This run uses the ASAP7 PDK with modified .lib files. The gates' delay, capacitance and power values were changed, so the results differ from those of the original ASAP7. The other PDK files (.lef, .gds, wire RC) are unchanged.

===== src/rtl/sram_rr_arbiter.sv =====
// Two-port round-robin arbiter/sequencer in front of a single-port SRAM.
// Each access is one arbitration cycle followed by one strobe cycle.
module sram_rr_arbiter #(
  parameter  int WIDTH  = 4,
  parameter  int DEPTH  = 32,
  localparam int ADDR_W = $clog2(DEPTH)
) (
  input  logic              clk,
  input  logic              rst,
  input  logic              p0_req,
  input  logic              p0_wr,
  input  logic [ADDR_W-1:0] p0_addr,
  input  logic [WIDTH-1:0]  p0_wdata,
  output logic              p0_gnt,
  output logic              p0_rvalid,
  output logic [WIDTH-1:0]  p0_rdata,
  input  logic              p1_req,
  input  logic              p1_wr,
  input  logic [ADDR_W-1:0] p1_addr,
  input  logic [WIDTH-1:0]  p1_wdata,
  output logic              p1_gnt,
  output logic              p1_rvalid,
  output logic [WIDTH-1:0]  p1_rdata,
  output logic              sram_cs,
  output logic              sram_we,
  output logic              sram_oe,
  output logic [ADDR_W-1:0] sram_addr,
  output logic [WIDTH-1:0]  sram_wdata,
  input  logic [WIDTH-1:0]  sram_rdata
);

  typedef enum logic [1:0] {
    IDLE  = 2'd0,
    WRITE = 2'd1,
    READ  = 2'd2
  } state_t;

  state_t      state;
  logic        owner;
  logic        ptr;
  logic        win;
  logic        win_wr;
  logic [1:0]  rvalid;

  always_comb begin
    win = 1'b0;
    unique case (1'b1)
      p0_req && p1_req:  win = ptr;
      p1_req && !p0_req: win = 1'b1;
      default:           win = 1'b0;
    endcase
  end

  assign win_wr = win ? p1_wr : p0_wr;

  always_ff @(posedge clk or posedge rst) begin
    if (rst) begin
      state      <= IDLE;
      owner      <= 1'b0;
      ptr        <= 1'b0;
      rvalid     <= 2'b00;
      sram_addr  <= '0;
      sram_wdata <= '0;
      p0_rdata   <= '0;
      p1_rdata   <= '0;
    end else begin
      rvalid <= 2'b00;
      unique case (state)
        IDLE: begin
          if (p0_req || p1_req) begin
            owner      <= win;
            ptr        <= ~win;
            sram_addr  <= win ? p1_addr : p0_addr;
            sram_wdata <= win ? p1_wdata : p0_wdata;
            state      <= win_wr ? WRITE : READ;
          end
        end
        WRITE: state <= IDLE;
        READ: begin
          state         <= IDLE;
          rvalid[owner] <= 1'b1;
          if (owner) p1_rdata <= sram_rdata;
          else       p0_rdata <= sram_rdata;
        end
        default: state <= IDLE;
      endcase
    end
  end

  // Strobes and grants decode from registered state only.
  assign sram_cs   = (state == WRITE) || (state == READ);
  assign sram_we   = (state == WRITE);
  assign sram_oe   = (state == READ);
  assign p0_gnt    = sram_cs && !owner;
  assign p1_gnt    = sram_cs && owner;
  assign p0_rvalid = rvalid[0];
  assign p1_rvalid = rvalid[1];

endmodule

===== config.mk =====
export PLATFORM = asap7
export DESIGN_NAME = sram_rr_arbiter
export DESIGN_NICKNAME = d
export VERILOG_FILES = /design/src/rtl/sram_rr_arbiter.sv
export SDC_FILE = /design/constraint.sdc
export NUM_CORES = 1
export LEC_CHECK = 0
export BC_NLDM_LIB_FILES = /design/modified/asap7sc7p5t_AO_RVT_FF_nldm_211120.lib /design/modified/asap7sc7p5t_INVBUF_RVT_FF_nldm_220122.lib /design/modified/asap7sc7p5t_OA_RVT_FF_nldm_211120.lib /design/modified/asap7sc7p5t_SIMPLE_RVT_FF_nldm_211120.lib /design/modified/asap7sc7p5t_SEQ_RVT_FF_nldm_220123.lib
export BUFFER_PORTS_ARGS = -buffer_cell BUFx2_ASAP7_75t_R
export CAP_MARGIN = 20
export CORE_UTILIZATION = 45
export CORNER = BC
export DETAILED_ROUTE_END_ITERATION = 12
export PLACE_DENSITY_LB_ADDON = 0.08
export REMOVE_ABC_BUFFERS = 1
export SLEW_MARGIN = 20
export SYNTH_ARGS = -nofsm -noshare
export SYNTH_HDL_FRONTEND = slang
export SYNTH_SLANG_ARGS = --single-unit

===== constraint.sdc =====
# times in ps, capacitances in fF
create_clock -name clk -period 210 [get_ports clk]
set_input_delay 42 -clock clk [delete_from_list [all_inputs] [get_ports clk]]
set_output_delay 42 -clock clk [all_outputs]
set_load 1 [all_outputs]

===== asap7_excerpts/config.mk =====
# Some lines of asap7/config.mk
# A value set with ?= is a default, which the design's own settings replace.
export DONT_USE_CELLS          = *x1p*_ASAP7* *xp*_ASAP7*
export DONT_USE_CELLS          += SDF* ICG*
export IO_PLACER_H             ?= M4
export IO_PLACER_V             ?= M5
export PLACE_DENSITY ?= 0.60
export MIN_ROUTING_LAYER       ?= M2
export MIN_CLK_ROUTING_LAYER   ?= M4
export MAX_ROUTING_LAYER       ?= M7

===== asap7_excerpts/tech.lef =====
# Some lines of asap7/lef/asap7_tech_1x_201209.lef
LAYER M2
  TYPE ROUTING ;
  DIRECTION HORIZONTAL ;
  WIDTH 0.018 ;
  PITCH 0.045 0.036 ;
END M2
LAYER M3
  TYPE ROUTING ;
  DIRECTION VERTICAL ;
  PITCH 0.036 ;
  WIDTH 0.018 ;
END M3
LAYER M4
  TYPE ROUTING ;
  DIRECTION HORIZONTAL ;
  PITCH 0.048 ;
  WIDTH 0.024 ;
END M4
LAYER M5
  TYPE ROUTING ;
  DIRECTION VERTICAL ;
  PITCH 0.048 ;
  WIDTH 0.024 ;
END M5
LAYER M6
  TYPE ROUTING ;
  DIRECTION HORIZONTAL ;
  PITCH 0.064 ;
  WIDTH 0.032 ;
END M6
LAYER M7
  TYPE ROUTING ;
  DIRECTION VERTICAL ;
  PITCH 0.064 ;
  WIDTH 0.032 ;
  TYPE ROUTING ;
  DIRECTION VERTICAL ;
END M7
# Some lines of asap7/lef/asap7sc7p5t_28_R_1x_220121a.lef
SITE asap7sc7p5t
  CLASS CORE ;
  SIZE 0.054 BY 0.270 ;
END asap7sc7p5t

===== asap7_excerpts/setRC.tcl =====
# Some lines of asap7/setRC.tcl
# Resistance in kohm and capacitance in fF, per um of wire. Final timing uses extracted values instead.
set_layer_rc -layer M2 -resistance 4.62311E-02 -capacitance 1.84542E-01
set_layer_rc -layer M3 -resistance 3.63251E-02 -capacitance 1.53955E-01
set_layer_rc -layer M4 -resistance 2.03083E-02 -capacitance 1.89434E-01
set_layer_rc -layer M5 -resistance 1.93005E-02 -capacitance 1.71593E-01
set_layer_rc -layer M6 -resistance 1.18619E-02 -capacitance 1.76146E-01
set_layer_rc -layer M7 -resistance 1.25311E-02 -capacitance 1.47030E-01
set_wire_rc -signal -resistance 3.23151E-02 -capacitance 1.73323E-01
set_wire_rc -clock -resistance 5.13971E-02 -capacitance 1.44549E-01

===== asap7_excerpts/modified/cells.lib =====
/* modified .lib (not the original values) */
/* Excerpt of the modified library that the flow read. Cells: for some kinds of gate, the type with
   the most instances after synthesis (run 1). It also covers part of the worst setup path after
   synthesis (run 1). Delay tables are given for some arcs of that path, cut to the rows and columns
   near its slews and loads. Where several tables fit an arc's edges, the slowest sets its delay;
   tables that set no delay on this path are left out. The other tables are samples, cut to their
   first index points. All files have the units and conditions of the first. Other cells, attributes
   and tables are omitted. */
/* /design/modified/asap7sc7p5t_AO_RVT_FF_nldm_211120.lib (modified) */
library (asap7sc7p5t_AO_RVT_FF_nldm_211120) {
  delay_model : table_lookup;
  capacitive_load_unit (1,ff);
  leakage_power_unit : "1pW";
  time_unit : "1ps";
  voltage_unit : "1V";
  nom_voltage : 0.77;
  lu_table_template (delay_template_7x7_x1) {
    variable_1 : input_net_transition;
    variable_2 : total_output_net_capacitance;
  }
  power_lut_template (power_template_7x7_x1) {
    variable_1 : input_transition_time;
    variable_2 : total_output_net_capacitance;
  }
  cell (AO222x2_ASAP7_75t_R) {
    area : 0.17496;
    leakage_power () {
      value : 164.228;
    }
    pin (Y) {
      direction : output;
      function : "(A1 * A2) + (B1 * B2) + (C1 * C2)";
      timing () {
        related_pin : "C1";
        timing_sense : positive_unate;
        timing_type : combinational;
        when : "(A1 * !A2 * B1 * !B2 * C2)";
        cell_fall (delay_template_7x7_x1) {
          index_1 ("5, 10");
          index_2 ("1.44, 2.88");
          values ( \
            "28.7794, 31.9503", \
            "29.9133, 33.0713" \
          );
        }
      }
      internal_power () {
        related_pin : "C2";
        when : "(!A1 * !A2 * !B1 * !B2 * C1)";
        rise_power (power_template_7x7_x1) {
          index_1 ("5, 10");
          index_2 ("1.44, 2.88");
          values ( \
            "0.236971, 0.245708", \
            "0.231969, 0.240551" \
          );
        }
      }
    }
    pin (A1) {
      direction : input;
      capacitance : 0.507967;
    }
    pin (A2) {
      direction : input;
      capacitance : 0.479636;
    }
    pin (B1) {
      direction : input;
      capacitance : 0.504784;
    }
    pin (B2) {
      direction : input;
      capacitance : 0.466262;
    }
    pin (C1) {
      direction : input;
      capacitance : 0.541461;
    }
    pin (C2) {
      direction : input;
      capacitance : 0.505763;
    }
  }
}
/* /design/modified/asap7sc7p5t_INVBUF_RVT_FF_nldm_220122.lib (modified) */
library (asap7sc7p5t_INVBUF_RVT_FF_nldm_211120) {
  lu_table_template (delay_template_7x7_x1) {
    variable_1 : input_net_transition;
    variable_2 : total_output_net_capacitance;
  }
  power_lut_template (power_template_7x7_x1) {
    variable_1 : input_transition_time;
    variable_2 : total_output_net_capacitance;
  }
  cell (BUFx2_ASAP7_75t_R) {
    area : 0.0729;
    leakage_power () {
      value : 52.1872;
    }
    pin (Y) {
      direction : output;
      function : "A";
    }
    pin (A) {
      direction : input;
      capacitance : 0.582812;
    }
  }
  cell (BUFx6f_ASAP7_75t_R) {
    area : 0.1458;
    pin (Y) {
      direction : output;
      function : "A";
      timing () {
        related_pin : "A";
        timing_sense : positive_unate;
        timing_type : combinational;
        cell_fall (delay_template_7x7_x1) {
          index_1 ("10, 20");
          index_2 ("2.88, 5.76");
          values ( \
            "15.9045, 17.8311", \
            "19.5643, 21.5208" \
          );
        }
      }
    }
    pin (A) {
      direction : input;
      capacitance : 1.34649;
    }
  }
  cell (INVx1_ASAP7_75t_R) {
    area : 0.04374;
    leakage_power () {
      value : 21.2005;
    }
    pin (Y) {
      direction : output;
      function : "!A";
      timing () {
        related_pin : "A";
        timing_sense : negative_unate;
        timing_type : combinational;
        cell_rise (delay_template_7x7_x1) {
          index_1 ("5, 10, 20");
          index_2 ("0.72, 1.44");
          values ( \
            "6.33211, 8.73981", \
            "8.13408, 10.7901", \
            "10.6842, 14.2122" \
          );
        }
      }
      internal_power () {
        related_pin : "A";
        rise_power (power_template_7x7_x1) {
          index_1 ("5, 10, 20");
          index_2 ("0.72, 1.44, 2.88");
          values ( \
            "0.201387, 0.20741, 0.212352", \
            "0.193901, 0.197526, 0.201195", \
            "0.196516, 0.197932, 0.199114" \
          );
        }
      }
    }
    pin (A) {
      direction : input;
      capacitance : 0.492276;
    }
  }
}
/* /design/modified/asap7sc7p5t_OA_RVT_FF_nldm_211120.lib (modified) */
library (asap7sc7p5t_OA_RVT_FF_nldm_211120) {
  lu_table_template (delay_template_7x7_x1) {
    variable_1 : input_net_transition;
    variable_2 : total_output_net_capacitance;
  }
  cell (OA211x2_ASAP7_75t_R) {
    area : 0.11664;
    pin (Y) {
      direction : output;
      function : "(A1 * B * C) + (A2 * B * C)";
      timing () {
        related_pin : "C";
        timing_sense : positive_unate;
        timing_type : combinational;
        when : "(A1 * A2 * B)";
        cell_fall (delay_template_7x7_x1) {
          index_1 ("5, 10");
          index_2 ("1.44, 2.88");
          values ( \
            "36.1011, 39.964", \
            "38.1319, 42.0124" \
          );
        }
      }
    }
    pin (A1) {
      direction : input;
      capacitance : 0.459991;
    }
    pin (A2) {
      direction : input;
      capacitance : 0.484856;
    }
    pin (B) {
      direction : input;
      capacitance : 0.371464;
    }
    pin (C) {
      direction : input;
      capacitance : 0.380172;
    }
  }
  cell (OA21x2_ASAP7_75t_R) {
    area : 0.10206;
    leakage_power () {
      value : 80.5072;
    }
    pin (Y) {
      direction : output;
      function : "(A1 * B) + (A2 * B)";
    }
    pin (A1) {
      direction : input;
      capacitance : 0.525603;
    }
    pin (A2) {
      direction : input;
      capacitance : 0.551216;
    }
    pin (B) {
      direction : input;
      capacitance : 0.540873;
    }
  }
}
/* /design/modified/asap7sc7p5t_SIMPLE_RVT_FF_nldm_211120.lib (modified) */
library (asap7sc7p5t_SIMPLE_RVT_FF_nldm_250407) {
  lu_table_template (delay_template_7x7) {
    variable_1 : input_net_transition;
    variable_2 : total_output_net_capacitance;
  }
  cell (AND2x4_ASAP7_75t_R) {
    area : 0.1458;
    pin (Y) {
      direction : output;
      function : "(A * B)";
      timing () {
        related_pin : "A";
        timing_sense : positive_unate;
        timing_type : combinational;
        cell_fall (delay_template_7x7) {
          index_1 ("10, 20, 40");
          index_2 ("2.88, 5.76");
          values ( \
            "18.5257, 21.1143", \
            "22.3575, 24.9441", \
            "28.2867, 30.9917" \
          );
        }
      }
    }
    pin (A) {
      direction : input;
      capacitance : 0.868783;
    }
    pin (B) {
      direction : input;
      capacitance : 0.837221;
    }
  }
  cell (AND4x2_ASAP7_75t_R) {
    area : 0.11664;
    cell_leakage_power : 102.334;
    leakage_power () {
      value : 102.334;
    }
    pin (Y) {
      direction : output;
      function : "(A * B * C * D)";
    }
    pin (A) {
      direction : input;
      capacitance : 0.505773;
    }
    pin (B) {
      direction : input;
      capacitance : 0.472504;
    }
    pin (C) {
      direction : input;
      capacitance : 0.470753;
    }
    pin (D) {
      direction : input;
      capacitance : 0.484405;
    }
  }
  cell (NAND2x1_ASAP7_75t_R) {
    area : 0.08748;
    cell_leakage_power : 62.7996;
    leakage_power () {
      value : 62.7996;
    }
    pin (Y) {
      direction : output;
      function : "(!A) + (!B)";
      timing () {
        related_pin : "A";
        timing_sense : negative_unate;
        timing_type : combinational;
        cell_rise (delay_template_7x7) {
          index_1 ("5, 10, 20");
          index_2 ("0.72, 1.44, 2.88");
          values ( \
            "9.22838, 11.6111, 16.2427", \
            "11.1788, 13.5758, 18.2389", \
            "14.6302, 17.4822, 22.3292" \
          );
        }
      }
    }
    pin (A) {
      direction : input;
      capacitance : 0.992662;
    }
    pin (B) {
      direction : input;
      capacitance : 0.994106;
    }
  }
  cell (NOR3x1_ASAP7_75t_R) {
    area : 0.16038;
    cell_leakage_power : 50.4262;
    leakage_power () {
      value : 50.4262;
    }
    pin (Y) {
      direction : output;
      function : "(!A * !B * !C)";
      timing () {
        related_pin : "A";
        timing_sense : negative_unate;
        timing_type : combinational;
        cell_rise (delay_template_7x7) {
          index_1 ("5, 10");
          index_2 ("0.72, 1.44, 2.88");
          values ( \
            "5.17379, 6.76562, 9.82586", \
            "6.22458, 7.83774, 10.9066" \
          );
        }
      }
    }
    pin (A) {
      direction : input;
      capacitance : 1.19124;
    }
    pin (B) {
      direction : input;
      capacitance : 1.15909;
    }
    pin (C) {
      direction : input;
      capacitance : 1.12648;
    }
  }
  cell (OR4x1_ASAP7_75t_R) {
    area : 0.10206;
    cell_leakage_power : 67.6072;
    leakage_power () {
      value : 67.6072;
    }
    pin (Y) {
      direction : output;
      function : "(A) + (B) + (C) + (D)";
      timing () {
        related_pin : "A";
        timing_sense : positive_unate;
        timing_type : combinational;
        cell_rise (delay_template_7x7) {
          index_1 ("5, 10, 20");
          index_2 ("0.72, 1.44");
          values ( \
            "9.36426, 11.2977", \
            "10.7023, 12.638", \
            "12.5466, 14.521" \
          );
        }
      }
    }
    pin (A) {
      direction : input;
      capacitance : 0.505836;
    }
    pin (B) {
      direction : input;
      capacitance : 0.472507;
    }
    pin (C) {
      direction : input;
      capacitance : 0.471497;
    }
    pin (D) {
      direction : input;
      capacitance : 0.485441;
    }
  }
  cell (TIEHIx1_ASAP7_75t_R) {
    area : 0.04374;
    cell_leakage_power : 0.56215;
    leakage_power () {
      value : 0.56215;
    }
    pin (H) {
      direction : output;
      function : "1";
    }
  }
  cell (XOR2x2_ASAP7_75t_R) {
    area : 0.16038;
    cell_leakage_power : 107.25;
    leakage_power () {
      value : 107.25;
    }
    pin (Y) {
      direction : output;
      function : "(A * !B) + (!A * B)";
      timing () {
        related_pin : "A";
        timing_sense : non_unate;
        timing_type : combinational;
        cell_rise (delay_template_7x7) {
          index_1 ("5, 10");
          index_2 ("1.44, 2.88");
          values ( \
            "31.451, 34.9709", \
            "33.4488, 36.9744" \
          );
        }
      }
    }
    pin (A) {
      direction : input;
      capacitance : 0.836494;
    }
    pin (B) {
      direction : input;
      capacitance : 0.908662;
    }
  }
}
/* /design/modified/asap7sc7p5t_SEQ_RVT_FF_nldm_220123.lib (modified) */
library (asap7sc7p5t_SEQ_RVT_FF_nldm_220123) {
  lu_table_template (delay_template_7x7) {
    variable_1 : input_net_transition;
    variable_2 : total_output_net_capacitance;
  }
  power_lut_template (passive_power_template_7x1) {
    variable_1 : input_transition_time;
  }
  cell (DFFASRHQNx1_ASAP7_75t_R) {
    area : 0.37908;
    leakage_power () {
      value : 108.682;
    }
    pin (QN) {
      direction : output;
      function : "IQN";
      timing () {
        related_pin : "CLK";
        timing_sense : non_unate;
        timing_type : rising_edge;
        cell_fall (delay_template_7x7) {
          index_1 ("5, 10");
          index_2 ("1.44, 2.88, 5.76");
          values ( \
            "31.9482, 36.9377, 44.548", \
            "33.1625, 38.1527, 45.7607" \
          );
        }
      }
    }
    pin (CLK) {
      direction : input;
      capacitance : 0.442774;
      internal_power () {
        when : "(!D * !RESETN * !SETN * !QN)";
        rise_power (passive_power_template_7x1) {
          index_1 ("5, 10, 20");
          values ( \
            "0.28767, 0.283508, 0.279476" \
          );
        }
      }
    }
    pin (D) {
      direction : input;
      capacitance : 0.548618;
    }
    pin (RESETN) {
      direction : input;
      capacitance : 0.70656;
    }
    pin (SETN) {
      direction : input;
      capacitance : 1.02472;
    }
    ff (IQN,IQNN) {
      clear : "!SETN";
      clocked_on : "CLK";
      next_state : "!D";
      preset : "!RESETN";
    }
  }
}

# results with the modified .lib
Yosys cells after proc, flatten, opt, wreduce, memory -nomap -nowiden --
Index checks and enable logic that the tools add are counted.
Operators by class: $add $sub $neg 0, $mul 0, div/mod/pow operators 0, $lt $le $gt $ge 2, equal/unequal tests 3, shift-type cells 0, multiplexer cells 10, bitwise logic cells 2, reductions and logical operators 13
Operators with widths (number):
- 2-bit 2-to-1 mux | 4
- 2-bit AND reduction | 3
- 1-bit logical AND | 5
- 5-bit 2-to-1 mux | 1
- 4-bit 2-to-1 mux | 1
- 2-bit by 1-bit equality test with 1-bit output, second input constant | 1
- 2-bit equality test, second input constant | 1
- 1-bit logical NOT | 2
- 2-bit logical NOT | 1
- 1-bit logical OR | 2
- 1-bit by 2-bit < comparator with 1-bit output, second input constant | 1
- 1-bit 2-to-1 mux | 2
- 2-bit inequality test, second input constant | 1
- 1-bit NOT | 2
- 1-bit case mux with 2 select lines | 1
- 1-bit demux with 1-bit select | 1
- 1-bit >= comparator, second input constant | 1
Storage, ports and cells: register bits 23, latch bits 0, RAM bits 0, bits in read-only memories 0, bits of input ports 28, word-level logic and storage cells 38, memories kept 0

Depth between registers and ports, before layout --
Gate-level depths: netlist (run 1).
depth after elaboration 7, gate-level depth with buffers 4, mapped depth without buffers 3

Least setup slack after synthesis (run 1) --
Ideal clock, no wire load.
path type register -> register, start point reg state[0], end point reg sram_addr[0], arrival 150.0 ps, path slack 55.3 ps, cell stages (with the launch flop) 5, path through DFFASRHQNx1 -> AND2x4 -> OA211x2 -> BUFx6f -> AO222x2
Between the ends: word-level cells in the longest chain between the ends 2
Ends and longest elaborated chain:
- start: declaration | RTL line 38 | state_t state;
- start signal: assignment | RTL line 75 | state <= win_wr ? WRITE : READ;
- 2-bit logical NOT | RTL line 68 | unique case (state)
- 2-bit AND reduction (no line)
- end signal: assignment | RTL line 73 | sram_addr <= win ? p1_addr : p0_addr;
- end: declaration | RTL line 27 | output logic [ADDR_W-1:0] sram_addr,
No other way between the ends. A chain may end at the register's enable or synchronous reset.

Worst setup path in the final report (run 1) --
start point reg state[0], end point out p0_gnt
Between the ends: word-level cells in the longest chain between the ends 3, elaborated cells on any way between the ends 4, those cells by class eq/ne (2); reduce/logical (2)
Ends and longest elaborated chain:
- 2-bit by 1-bit equality test with 1-bit output or 2-bit equality test (tied branches) | RTL line 91 | assign sram_cs = (state == WRITE) || (state == READ);
- 1-bit logical OR * | RTL line 91
- 1-bit logical AND * | RTL line 94 | assign p0_gnt = sram_cs && !owner;
- end: declaration | RTL line 14 | output logic p0_gnt,
Every way passes the cells marked *; elsewhere a longest branch is shown, timed or not.

Use of the excerpt's cells after synthesis (run 1) --
Cells by type:
- INVx1 | number 31, area 1.356 µm²
- DFFASRHQNx1 | number 23, area 8.719 µm²
- AO222x2 | number 9, area 1.575 µm²
- AND4x2 | number 4, area 0.467 µm²
- OA21x2 | number 4, area 0.408 µm²
- OR4x1 | number 4, area 0.408 µm²
- BUFx2 | number 4, area 0.292 µm²
- OA211x2 | number 2, area 0.233 µm²
- NAND2x1 | number 2, area 0.175 µm²
- NOR3x1 | number 1, area 0.160 µm²
- XOR2x2 | number 1, area 0.160 µm²
- AND2x4 | number 1, area 0.146 µm²
- BUFx6f | number 1, area 0.146 µm²
- TIEHIx1 | number 1, area 0.044 µm²
- other types (6) | number 16, area 1.545 µm²
- total | number 104, area 15.834 µm²

Worst setup path after synthesis (run 1), arc by arc --
Ideal clock, no wire load.
Launch: path type register -> register, launch clock arrival 0.0 ps
Arcs:
- DFFASRHQNx1 | pins CLK->QN, edges rise->fall, input slew 0.0 ps, fanout 9, load capacitance 5.01 fF, cell delay 41.3 ps, arrival at the output 41.3 ps
- AND2x4 | pins A->Y, edges fall->fall, input slew 29.2 ps, fanout 4, load capacitance 2.16 fF, cell delay 24.4 ps, arrival at the output 65.8 ps
- OA211x2 | pins C->Y, edges fall->fall, input slew 8.0 ps, fanout 1, load capacitance 1.34 fF, cell delay 37.1 ps, arrival at the output 102.8 ps
- BUFx6f | pins A->Y, edges fall->fall, input slew 14.6 ps, fanout 10, load capacitance 5.40 fF, cell delay 19.3 ps, arrival at the output 122.1 ps
- AO222x2 | pins C1->Y, edges fall->fall, input slew 9.7 ps, fanout 1, load capacitance 0.55 fF, cell delay 27.9 ps, arrival at the output 150.0 ps
End of the path: arrival 150.0 ps, data required time 205.3 ps, path slack 55.3 ps

# results with the modified .lib
==> metrics.md, run 1 <==
| Metric | Value |
|---|---|
| Int Power | approximately 410 uW |
| Post-synthesis sequential area ratio | a little under three fifths |
| Routed WL per cell | between 1 and 1.5 um |
| Detailed Place HPWL | ~250 um |
| Worst slack at placement | about 46 ps |
| Slew headroom | 52.21% |
| Sw Pwr | approximately 200 uW |
| Worst-Margin Slew | ~150 ps |
| Initial Util | 47.44% |
| Worst setup SP type | flop |
| Worst VDD drop | approximately 13 mV |
| TritonCTS clock tree | built |
| PwrDens | between 20000 and 30000 nW/um^2 |
| Fmax | just under 5 GHz |
| Die width | 7.931 um |
| Part of the power in registers | around 41% |
| Worst hold margin | between 15 and 20 ps |
| Final setup violation count | 0 |
| Global-route wire length before repair | around 500 um |
| Leakage power | between 0.007 and 0.008 uW |
| Final Util | between 60 and 70% |
| Run status | complete, no violations |
| Die area | between 60 and 70 sq um |
| CTS buffer count | 3 |
| Core Box Area | between 30 and 40 sq um |
| H-tree Lvls | 1 |
| Switching share of power | between 30 and 40% |
| Crit end category | output pin |
| WP data arrival | around 160 ps |
| Final period util | a little over nine tenths |
| Hold depth | 2 |
| CTS max path bufs | 2 |
| Worst min path class | in -> reg |
| I/O Pins | 52 |
| Nets | ~210 |
| Netlist cell types | 20 |
| GP Congestion | around 0.5 |
| Hold Violations, Final | 0 |
| Post-route ant nets | 0 |
| Iteration-0 DRC count of the detailed router | 12 |
| Total power | 606.8 uW |
| Antenna Diode Count | 0 |
| Minimum clock period | around 200 ps |
| GRT Total Usage | approximately 6.4% |
| DRC violations left | 0 |
| FF-to-FF setup slack | approximately 40 ps |
| CTS clock-pin slew for the worst setup and hold paths | approximately 30 ps |
| Via Count | 1235 |
| Synth Register Bits | 23 |
| Comb pwr share | about half |
| Drt total wl | 317 um |
| CP Class | reg -> out |
| Root buf cell | BUFx2 |
| CTS Hold Bufs | 0 |
| Pin count of the biggest net entering global routing | 24 |
| Share of layout cells above drive strength 1 | between 40% and 50% |
| Slew Limit Fails | 0 |
| Worst Reg2Reg Path Length in Cells | 4 |
| PnR worst setup slack | 6.649 ps |
| Via density per instance | 5.588 |
| Synthesized area | between 15 and 20 sq um |
| Rows | 21 |
| CP max FO | 6 |
| Skew final | just over 3 ps |
| Port Buffers | a little over 50 |
| Post-placement cell area | about 21 sq um |
| Post-cts sizing count | 0 |
| Clk sinks | 23 |
| Clock Power Share | 10.5% |
| Avg Inst Size Synth | 0.1523 sq um |
| Drt pass-1 iters | 2 |
| Data required time of the worst path | approximately 170 ps |
| Max_cap viols | 0 |
| Design Area, Final | ~22 sq um |
| Yosys warning total | 1 |
| DIE HEIGHT | 7.931 um |
| Area Growth Syn to Fin | 37.84% |
| Syn Inst Count | around 100 |
| GRT Residual Overflow | 0 |
| Clock Latency Late Sink | around 40 ps |
| Vias in the first global route | 1212 |
worst max-delay path, cell delays in order (launching register included):
cell and delay (ps):
DFFASRHQNx1 46, XOR2x2 40, AND2x2 18, BUFx2 16
per-layer routing:
metal	global-route usage, %	up-vias	routed length [um]
M7	0	-	0
M6	0	0	0
M5	3.500	0	34
M4	2.824	36	33
M3	12.42	81	135
M2	13.12	645	113
M1	-	473	-
state kept, by name (all words and copies together) (netlist names):
| signal | flops |
|---|---|
| p0_rdata | 4 |
| p1_rdata | 4 |
| owner | 1 |
| sram_addr | 5 |
| state | 2 |
| rvalid | 2 |
| sram_wdata | 4 |
| ptr | 1 |
logic make-up (layout without fill, tap and decap cells):
group                  Yosys count  after routing  share of synthesized area (%)
flip-flops                      23             23                          55.06
buffers and inverters           36             89                          11.33
other                            1             23                         0.2762
XOR/XNOR                         1              1                          1.013
AND/OR/NAND/NOR                 21             21                          13.54
AO/OA/AOI/OAI                   22             22                          18.78
power groups by stage:
stage               clock (uW)  combinational [uW]  sequential, uW
floorplan                    0                 183             254
global route              70.1                 308             254
CTS                       65.6                 291             251
finish                    63.8                 292             251
detailed placement           0                 285             258
global placement             0                 282             257
cells in the mapped netlist, drive strengths merged:
master     count  area (sq um)
OA211          2        0.2333
INV           31         1.356
OR3            1       0.08748
NAND2          2        0.1750
DFFASRHQN     23         8.719
AND2           5        0.4957
OR2            1       0.08748
BUF            5        0.4374
XOR2           1        0.1604
AND3           3        0.2624
AND4           4        0.4666
AOI21          5        0.5832
OR4            4        0.4082
NOR3           1        0.1604
OA21           4        0.4082
AO21           2        0.1750
TIEHI          1       0.04374
AO222          9         1.575
cell type report:
type	count	area, sq um
fill	178	11.55
sequential	23	8.719
multi-input combinational	44	5.278
timing repair buffer	54	3.980
inverter	31	1.356
tap	42	1.225
tie	23	1.006
clock buffer	3	0.2187
clock inverter	1	0.04374
metrics by stage:
step | TNS (ps) | std cells
2_1_floorplan | 0 | 121
3_3_place_gp | 0 | 214
3_5_place_dp | 0 | 214
4_1_cts | 0 | 219
5_1_grt | -0.2773 | 221
6_report | 0 | 221
final timing paths:
| check | from | end |
|---|---|---|
| worst max-delay path | state[0] | p0_gnt |
| worst min-delay path | p0_wdata[1] | sram_wdata[1] |
| worst max register to register | state[1] | sram_wdata[1] |
| worst min register to register | p0_rdata[0] | p0_rdata[0] |
| max in group asynchronous | rst | sram_wdata[0] |
| min in group asynchronous | rst | p0_rdata[3] |
layout by cell type, fill, tap and decap left out, types with 4 or more instances in the layout:
| cell | synthesis | final |
|---|---|---|
| OA21x2 | 4 | 4 |
| TIEHIx1 | 1 | 23 |
| AOI21x1 | 5 | 5 |
| DFFASRHQNx1 | 23 | 23 |
| AND2x2 | 4 | 4 |
| AND4x2 | 4 | 4 |
| INVx1 | 31 | 32 |
| BUFx2 | 4 | 54 |
| OR4x1 | 4 | 4 |
| AO222x2 | 9 | 9 |
timing repair:
action,4_1_cts,5_1_grt
setup endpoints to repair,1,2
hold endpoints to repair,0,0
cloned,0,0
setup buffers,1,2
Note: power is estimated with default switching activity, not from simulation.
==> inputs of run 2 (changes only) <==
--- a/config.mk
+++ b/config.mk
@@ -5,13 +5,14 @@
 export SDC_FILE = /design/constraint.sdc
 export NUM_CORES = 1
 export LEC_CHECK = 0
+export ABC_AREA = 1
 export BC_NLDM_LIB_FILES = /design/modified/asap7sc7p5t_AO_RVT_FF_nldm_211120.lib /design/modified/asap7sc7p5t_INVBUF_RVT_FF_nldm_220122.lib /design/modified/asap7sc7p5t_OA_RVT_FF_nldm_211120.lib /design/modified/asap7sc7p5t_SIMPLE_RVT_FF_nldm_211120.lib /design/modified/asap7sc7p5t_SEQ_RVT_FF_nldm_220123.lib
 export BUFFER_PORTS_ARGS = -buffer_cell BUFx2_ASAP7_75t_R
 export CAP_MARGIN = 20
 export CORE_UTILIZATION = 45
 export CORNER = BC
 export DETAILED_ROUTE_END_ITERATION = 12
-export PLACE_DENSITY_LB_ADDON = 0.08
+export PLACE_DENSITY = 0.72
 export REMOVE_ABC_BUFFERS = 1
 export SLEW_MARGIN = 20
 export SYNTH_ARGS = -nofsm -noshare
# results with the modified .lib
==> metrics.md, run 2 <==
| Metric | Value |
|---|---|
| Pin count of the biggest net entering global routing | 24 |
| Synth top area cells | DFFASRHQNx1 41%, NOR2x1 11%, AOI21x1 11% |
| Via density per instance | approximately 5 |
| Post-synthesis sequential area ratio | between 40% and 50% |
| Via Count | ~1.4k |
| Comb pwr share | a little over half |
| Nets | roughly 270 |
| GP Congestion | between 0.4 and 0.5 |
| RSZ-0062 raised after global routing | false |
| Minimum clock period | 196.9 ps |
| Grt peak-use layer | M2 |
| Syn Inst Count | approximately 160 |
| GRT Residual Overflow | 0 |
| Core Box Area | between 40 and 50 sq um |
| CTS clock-pin slew for the worst setup and hold paths | between 20 and 30 ps |
| Synthesized area | between 20 and 25 sq um |
| Largest delay share family, worst path | buffers and inverters |
| Commonest cells after routing, fill and taps aside | 54 x BUFx2, 51 x INVx1, 26 x NOR2x1 |
| Fmax | 5.079 GHz |
| DRC violations left | 0 |
| Placed Cells | ~280 |
| Predominant post-synthesis flop cell | DFFASRHQNx1 |
| Iteration-0 DRC count of the detailed router | 31 |
| Worst VDD drop | around 4.1 mV |
| GRT Total Usage | 5.986% |
| Clock Power Share | under 10% |
| M4 usage | around 3.4% |
| Worst-Margin Slew | roughly 160 ps |
| Crit-path slowest cell | DFFASRHQNx1 |
| Final period util | 93.77% |
| FF-to-FF setup slack | around 66 ps |
| Slew headroom | approximately half |
| Post-synth ARST share | 100.0% |
| Port Buffers | a little over 50 |
| Number of flip-flops in the largest register | 5 |
| Drt pass-1 iters | 2 |
| Netlist cell types | 17 |
| Largest register by flop count | sram_addr |
| CP Class | reg -> out |
| CTS buffer count | 3 |
| Most frequent cells after synthesis | 50 x INVx1, 26 x NOR2x1, 23 x DFFASRHQNx1, 19 x AOI21x1, 18 x OAI21x1 |
| Initial Util | approximately 46% |
| Run status | complete, no violations |
| I/O Pins | 52 |
| Crit path top cell by count | INVx1 |
| M2 Usage GRT | roughly 13% |
| Setup TNS | 0 ps |
| Leakage power | about 0.0085 uW |
| Fillers | roughly 290 |
| Global-route wire length before repair | 608 um |
| Clk sinks | 23 |
| Final Non-Filler Cells | around 290 |
| CTS Hold Bufs | 0 |
| Worst min path class | in -> reg |
| M3 usage | a little under an eighth |
| Avg Inst Size Synth | 0.1293 sq um |
| Detailed Place HPWL | roughly 300 um |
| Worst hold margin | approximately 16 ps |
| CP Buf/Inv Count | 3 |
| WP data arrival | about 150 ps |
| Max_cap viols | 0 |
| Antenna Diode Count | 0 |
| Part of the power in registers | about 36% |
| Vias in the first global route | 1427 |
| Crit end category | output pin |
| Post-cts sizing count | 0 |
| Switching share of power | 41.79% |
| PwrDens | 25530 nW/um^2 |
| Cells along the critical path | INVx1 > AND2x2 > NOR2x1 > INVx1 > BUFx2 |
| TritonCTS clock tree | built |
| Area Growth Syn to Fin | 27.87% |
| Data required time of the worst path | roughly 170 ps |
| Int Power | approximately 400 uW |
| Sw Pwr | roughly 290 uW |
| CP max FO | 4 |
| Rows | 25 |
| Slew Limit Fails | 0 |
| Clock Latency Late Sink | ~40 ps |
| Worst setup SP type | flop |
| Top-area cell type share of the netlist area | about two fifths |
| Commonest non-fill, non-tap cell in the layout | BUFx2 |
| Skew final | about 2.2 ps |
| Die width | 8.844 um |
| DIE HEIGHT | just under 9 um |
| Synth Register Bits | 23 |
| Die area | 78.22 sq um |
| Drt total wl | 353 um |
| Post-CTS Setup Bufs | 0 |
| Yosys warning total | 1 |
| Hold Violations, Final | 0 |
| Worst path max stage delay | 41 ps |
| Post-synth top area cell | DFFASRHQNx1 |
| Most instantiated library cell after synthesis | INVx1 |
| Post-route ant nets | 0 |
| CTS max path bufs | 2 |
| Share of layout cells above drive strength 1 | between 20% and 30% |
| Routed WL per cell | 1.234 um |
| H-tree Lvls | 1 |
| Final setup violation count | 0 |
| Root buf cell | BUFx2 |
## run 2: cell count changes after synthesis, sizes merged, moves of 2 or more
cell    previous run  this run
AOI21              5        19
NOR2               0        29
OA211              2         0
AND2               5         1
OAI21              0        18
AOI211             0         2
NOR3               1         9
AO21               2         0
OR4                4         0
INV               31        52
AO222              9         0
AND4               4         0
OA21               4         0
## run 2: cells by family (layout without fill, tap and decap cells)
logic type | Yosys count | count (layout) | synth area share, %
AND/OR/NAND/NOR | 44 | 44 | 22.75
AO/OA/AOI/OAI | 39 | 39 | 22.13
buffers and inverters | 56 | 107 | 13.55
flip-flops | 23 | 23 | 41.36
other | 1 | 23 | 0.2075
## run 2: metal layers
metal  up-vias  wire length, um
M1         606                -
M2         723              137
M3          78              162
M4          19               41
M5           0               12
M6           0                0
M7           -                0
## run 2: final timing paths
| check | from | to | cells past startpoint |
|---|---|---|---|
| max in group asynchronous | rst | owner | 2 |
| setup reg to reg | state[1] | p0_rdata[0] | 4 |
| setup / recovery | state[1] | sram_cs | 5 |
| hold reg to reg | p1_rdata[2] | p1_rdata[2] | 3 |
| hold / removal | p1_wr | state[1] | 2 |
| min in group asynchronous | rst | p0_rdata[3] | 2 |
## run 2: power groups by stage
stage | combinational, uW | clock, uW | sequential [uW]
floorplan | 267 | 0 | 252
CTS | 382 | 64.8 | 251
detailed placement | 381 | 0 | 256
global placement | 377 | 0 | 255
finish | 375 | 62.4 | 250
global route | 404 | 67.6 | 255
## run 2: layout make-up
type	count	area, sq um	share of cell area [%]
clock inverters	1	0.04374	0.1622
well taps	50	1.458	5.408
tie cells	23	1.006	3.732
inverters	52	2.333	8.653
multi-input cells	83	9.462	35.10
clock buffers	3	0.2187	0.8112
flip-flops and latches	23	8.719	32.34
repair buffers	51	3.718	13.79
## run 2: metrics by stage
| step | util, % | setup WS [ps] | total power, uW | cell area (sq um) |
|---|---|---|---|---|
| 2_1_floorplan | - | 75.00 | 519.5 | 21.52 |
| 3_3_place_gp | 58.13 | 44.37 | 632.1 | 26.70 |
| 3_5_place_dp | 58.13 | 42.48 | 636.9 | 26.70 |
| 4_1_cts | 58.70 | 11.44 | 698.2 | 26.96 |
| 5_1_grt | 58.70 | 5.324 | 726.1 | 26.96 |
| 6_report | 58.70 | 13.09 | 688.4 | 26.96 |
## run 2: worst reg2reg max path: stages, from the launching register on
cell and delay (ps):
DFFASRHQNx1 41, INVx1 19, AND3x1 51, NOR2x1 14, AOI21x1 10
==> inputs of run 3 (changes only) <==
--- a/config.mk
+++ b/config.mk
@@ -5,14 +5,14 @@
 export SDC_FILE = /design/constraint.sdc
 export NUM_CORES = 1
 export LEC_CHECK = 0
-export ABC_AREA = 1
+export ABC_AREA = 0
 export BC_NLDM_LIB_FILES = /design/modified/asap7sc7p5t_AO_RVT_FF_nldm_211120.lib /design/modified/asap7sc7p5t_INVBUF_RVT_FF_nldm_220122.lib /design/modified/asap7sc7p5t_OA_RVT_FF_nldm_211120.lib /design/modified/asap7sc7p5t_SIMPLE_RVT_FF_nldm_211120.lib /design/modified/asap7sc7p5t_SEQ_RVT_FF_nldm_220123.lib
 export BUFFER_PORTS_ARGS = -buffer_cell BUFx2_ASAP7_75t_R
 export CAP_MARGIN = 20
-export CORE_UTILIZATION = 45
+export CORE_UTILIZATION = 30
 export CORNER = BC
 export DETAILED_ROUTE_END_ITERATION = 12
-export PLACE_DENSITY = 0.72
+export GPL_ROUTABILITY_DRIVEN = 0
 export REMOVE_ABC_BUFFERS = 1
 export SLEW_MARGIN = 20
 export SYNTH_ARGS = -nofsm -noshare
# results with the modified .lib
==> metrics.md, run 3 (synthesized netlist as in run 1, its figures left out) <==
| Metric | Value |
|---|---|
| Routed WL per cell | approximately 1.5 um |
| Post-placement cell area | between 20 and 25 sq um |
| RSZ-0062 raised after global routing | true |
| Area Growth Syn to Fin | 39.87% |
| Root buf cell | BUFx2 |
| DIE HEIGHT | approximately 9.3 um |
| GRT Total Usage | between 4 and 5% |
| Min-delay src | p0_addr[0] |
| Largest register by flop count | sram_addr |
| Crit Reg-Reg Startpoint | state[0] |
| CTS Hold Bufs | 0 |
| I/O Pins | between 50 and 60 |
| Fmax | between 4 and 5 GHz |
| Hold Violations, Final | 0 |
| Worst-Margin Slew | ~150 ps |
| Initial Util | between 30% and 40% |
| CP Class | reg -> out |
| DRC violations left | 0 |
| Global-route wire length before repair | between 500 and 600 um |
| Port Buffers | between 50 and 60 |
| Int Power | 406.8 uW |
| Register area | about 8.7 sq um |
| Die area | 85.82 sq um |
| Design Area, Final | roughly 22 sq um |
| Crit end category | output pin |
| Worst VDD drop | 3.311 mV |
| WP data arrival | 164 ps |
| TritonCTS clock tree | built |
| Commonest cells after routing, fill and taps aside | 52 x BUFx2, 32 x INVx1, 23 x DFFASRHQNx1, 23 x TIEHIx1, 9 x AO222x2 |
| CTS buffer count | 3 |
| Worst slack at placement | 48.36 ps |
| CP max FO | 8 |
| Comb pwr share | a little under half |
| Detailed Place HPWL | between 200 and 300 um |
| Final setup violation count | 0 |
| GRT Residual Overflow | 0 |
| Die width | approximately 9.3 um |
| Clk sinks | 23 |
| Post-route ant nets | 0 |
| Leakage power | approximately 0.0073 uW |
| PwrDens | around 28000 nW/um^2 |
| Setup TNS | 0 ps |
| Switching share of power | between 30% and 40% |
| Share of layout cells above drive strength 1 | ~46% |
| Worst min path class | in -> reg |
| Run status | complete, no violations |
| Slew headroom | between 50% and 60% |
| Minimum clock period | a little over 200 ps |
| Number of flip-flops in the largest register | 5 |
| Multi-input logic area | roughly 5.3 sq um |
| Part of the power in registers | between 40% and 50% |
| Worst setup SP type | flop |
| CTS max path bufs | 2 |
| Core Box Area | roughly 50 sq um |
| Clock Power Share | between 10% and 20% |
| H-tree Lvls | 1 |
| Sw Pwr | 203.0 uW |
| Via Count | about 1.2k |
| Drt pass-1 iters | 2 |
| Final period util | 98.23% |
| Data required time of the worst path | 168 ps |
| PnR worst setup slack | around 3.7 ps |
| Slew Limit Fails | 0 |
| Via density per instance | slightly above 5 |
| Antenna Diode Count | 0 |
| Nets | ~210 |
| Vias in the first global route | roughly 1.2k |
| CTS clock-pin slew for the worst setup and hold paths | just under 30 ps |
| Rows | 26 |
| Pin count of the biggest net entering global routing | 24 |
| Iteration-0 DRC count of the detailed router | 6 |
| Max_cap viols | 0 |
| Clock Latency Late Sink | 41 ps |
| Commonest non-fill, non-tap cell in the layout | BUFx2 |
| Skew final | between 3 and 4 ps |
| Fillers | between 200 and 300 |
| Crit. Startpoint | state[0] |
| Drt total wl | between 300 and 400 um |
[run 3: cell count changes in the layout (fill, tap and decap cells not counted), moves of 5 or more]
cell | before | now
OAI21x1 | 18 | 0
AOI21x1 | 19 | 5
BUFx3 | 0 | 5
NOR2x1 | 26 | 0
AO222x2 | 0 | 9
NOR3x1 | 9 | 1
INVx1 | 51 | 32
[run 3: power groups by stage]
stage	Sequential, uW	Combinational, uW	Clock (uW)
after floorplan	254	183	0
after global placement	258	284	0
after detailed placement	259	287	0
after CTS	255	288	65.4
after global routing	258	309	70.4
final	254	292	64.0
[run 3: per-layer routing]
layer | routed length, um | track usage [%]
M7 | 0 | 0
M6 | 0 | 0
M3 | 150 | 8.770
M5 | 4 | 0.8876
M2 | 132 | 10.42
M4 | 54 | 4.013
[run 3: repair_timing]
item / in CTS / in global routing
gates resized for setup: 0 / 2
setup buffers: 0 / 3
setup endpoints to repair: 0 / 2
[run 3: critical path, cell delays in order, from the launching register on]
cell and delay [ps]:
DFFASRHQNx1 48, XOR2x2 43, AND2x2 18, BUFx3 14
[run 3: through the flow]
step	total power [uW]	utilization, %	hold slack (ps)	cells
after global routing	637.7	43.60	16.32	231
after CTS	607.9	43.03	18.40	228
after global placement	541.9	42.51	31.07	224
after detailed placement	546.4	42.51	31.72	224
final	609.8	43.60	18.39	231
after floorplan	436.3	-	29.81	121
[run 3: worst paths after layout]
check	slack [ps]	end	cells past startpoint
min	18	sram_addr[0]	2
min reg2reg	32	p0_rdata[1]	1
max reg2reg	32	sram_addr[4]	4
max	4	p1_gnt	3
min in group asynchronous	45	p1_rdata[1]	2
max in group asynchronous	142	sram_wdata[0]	2
[run 3: layout make-up]
| type | count | share of cell area [%] |
|---|---|---|
| timing repair buffer | 54 | 18.10 |
| tie | 23 | 4.542 |
| multi-input combinational | 44 | 23.83 |
| tap | 52 | 6.847 |
| clock buffer | 3 | 0.9875 |
| inverter | 31 | 6.122 |
| sequential | 23 | 39.37 |
| clock inverter | 1 | 0.1975 |
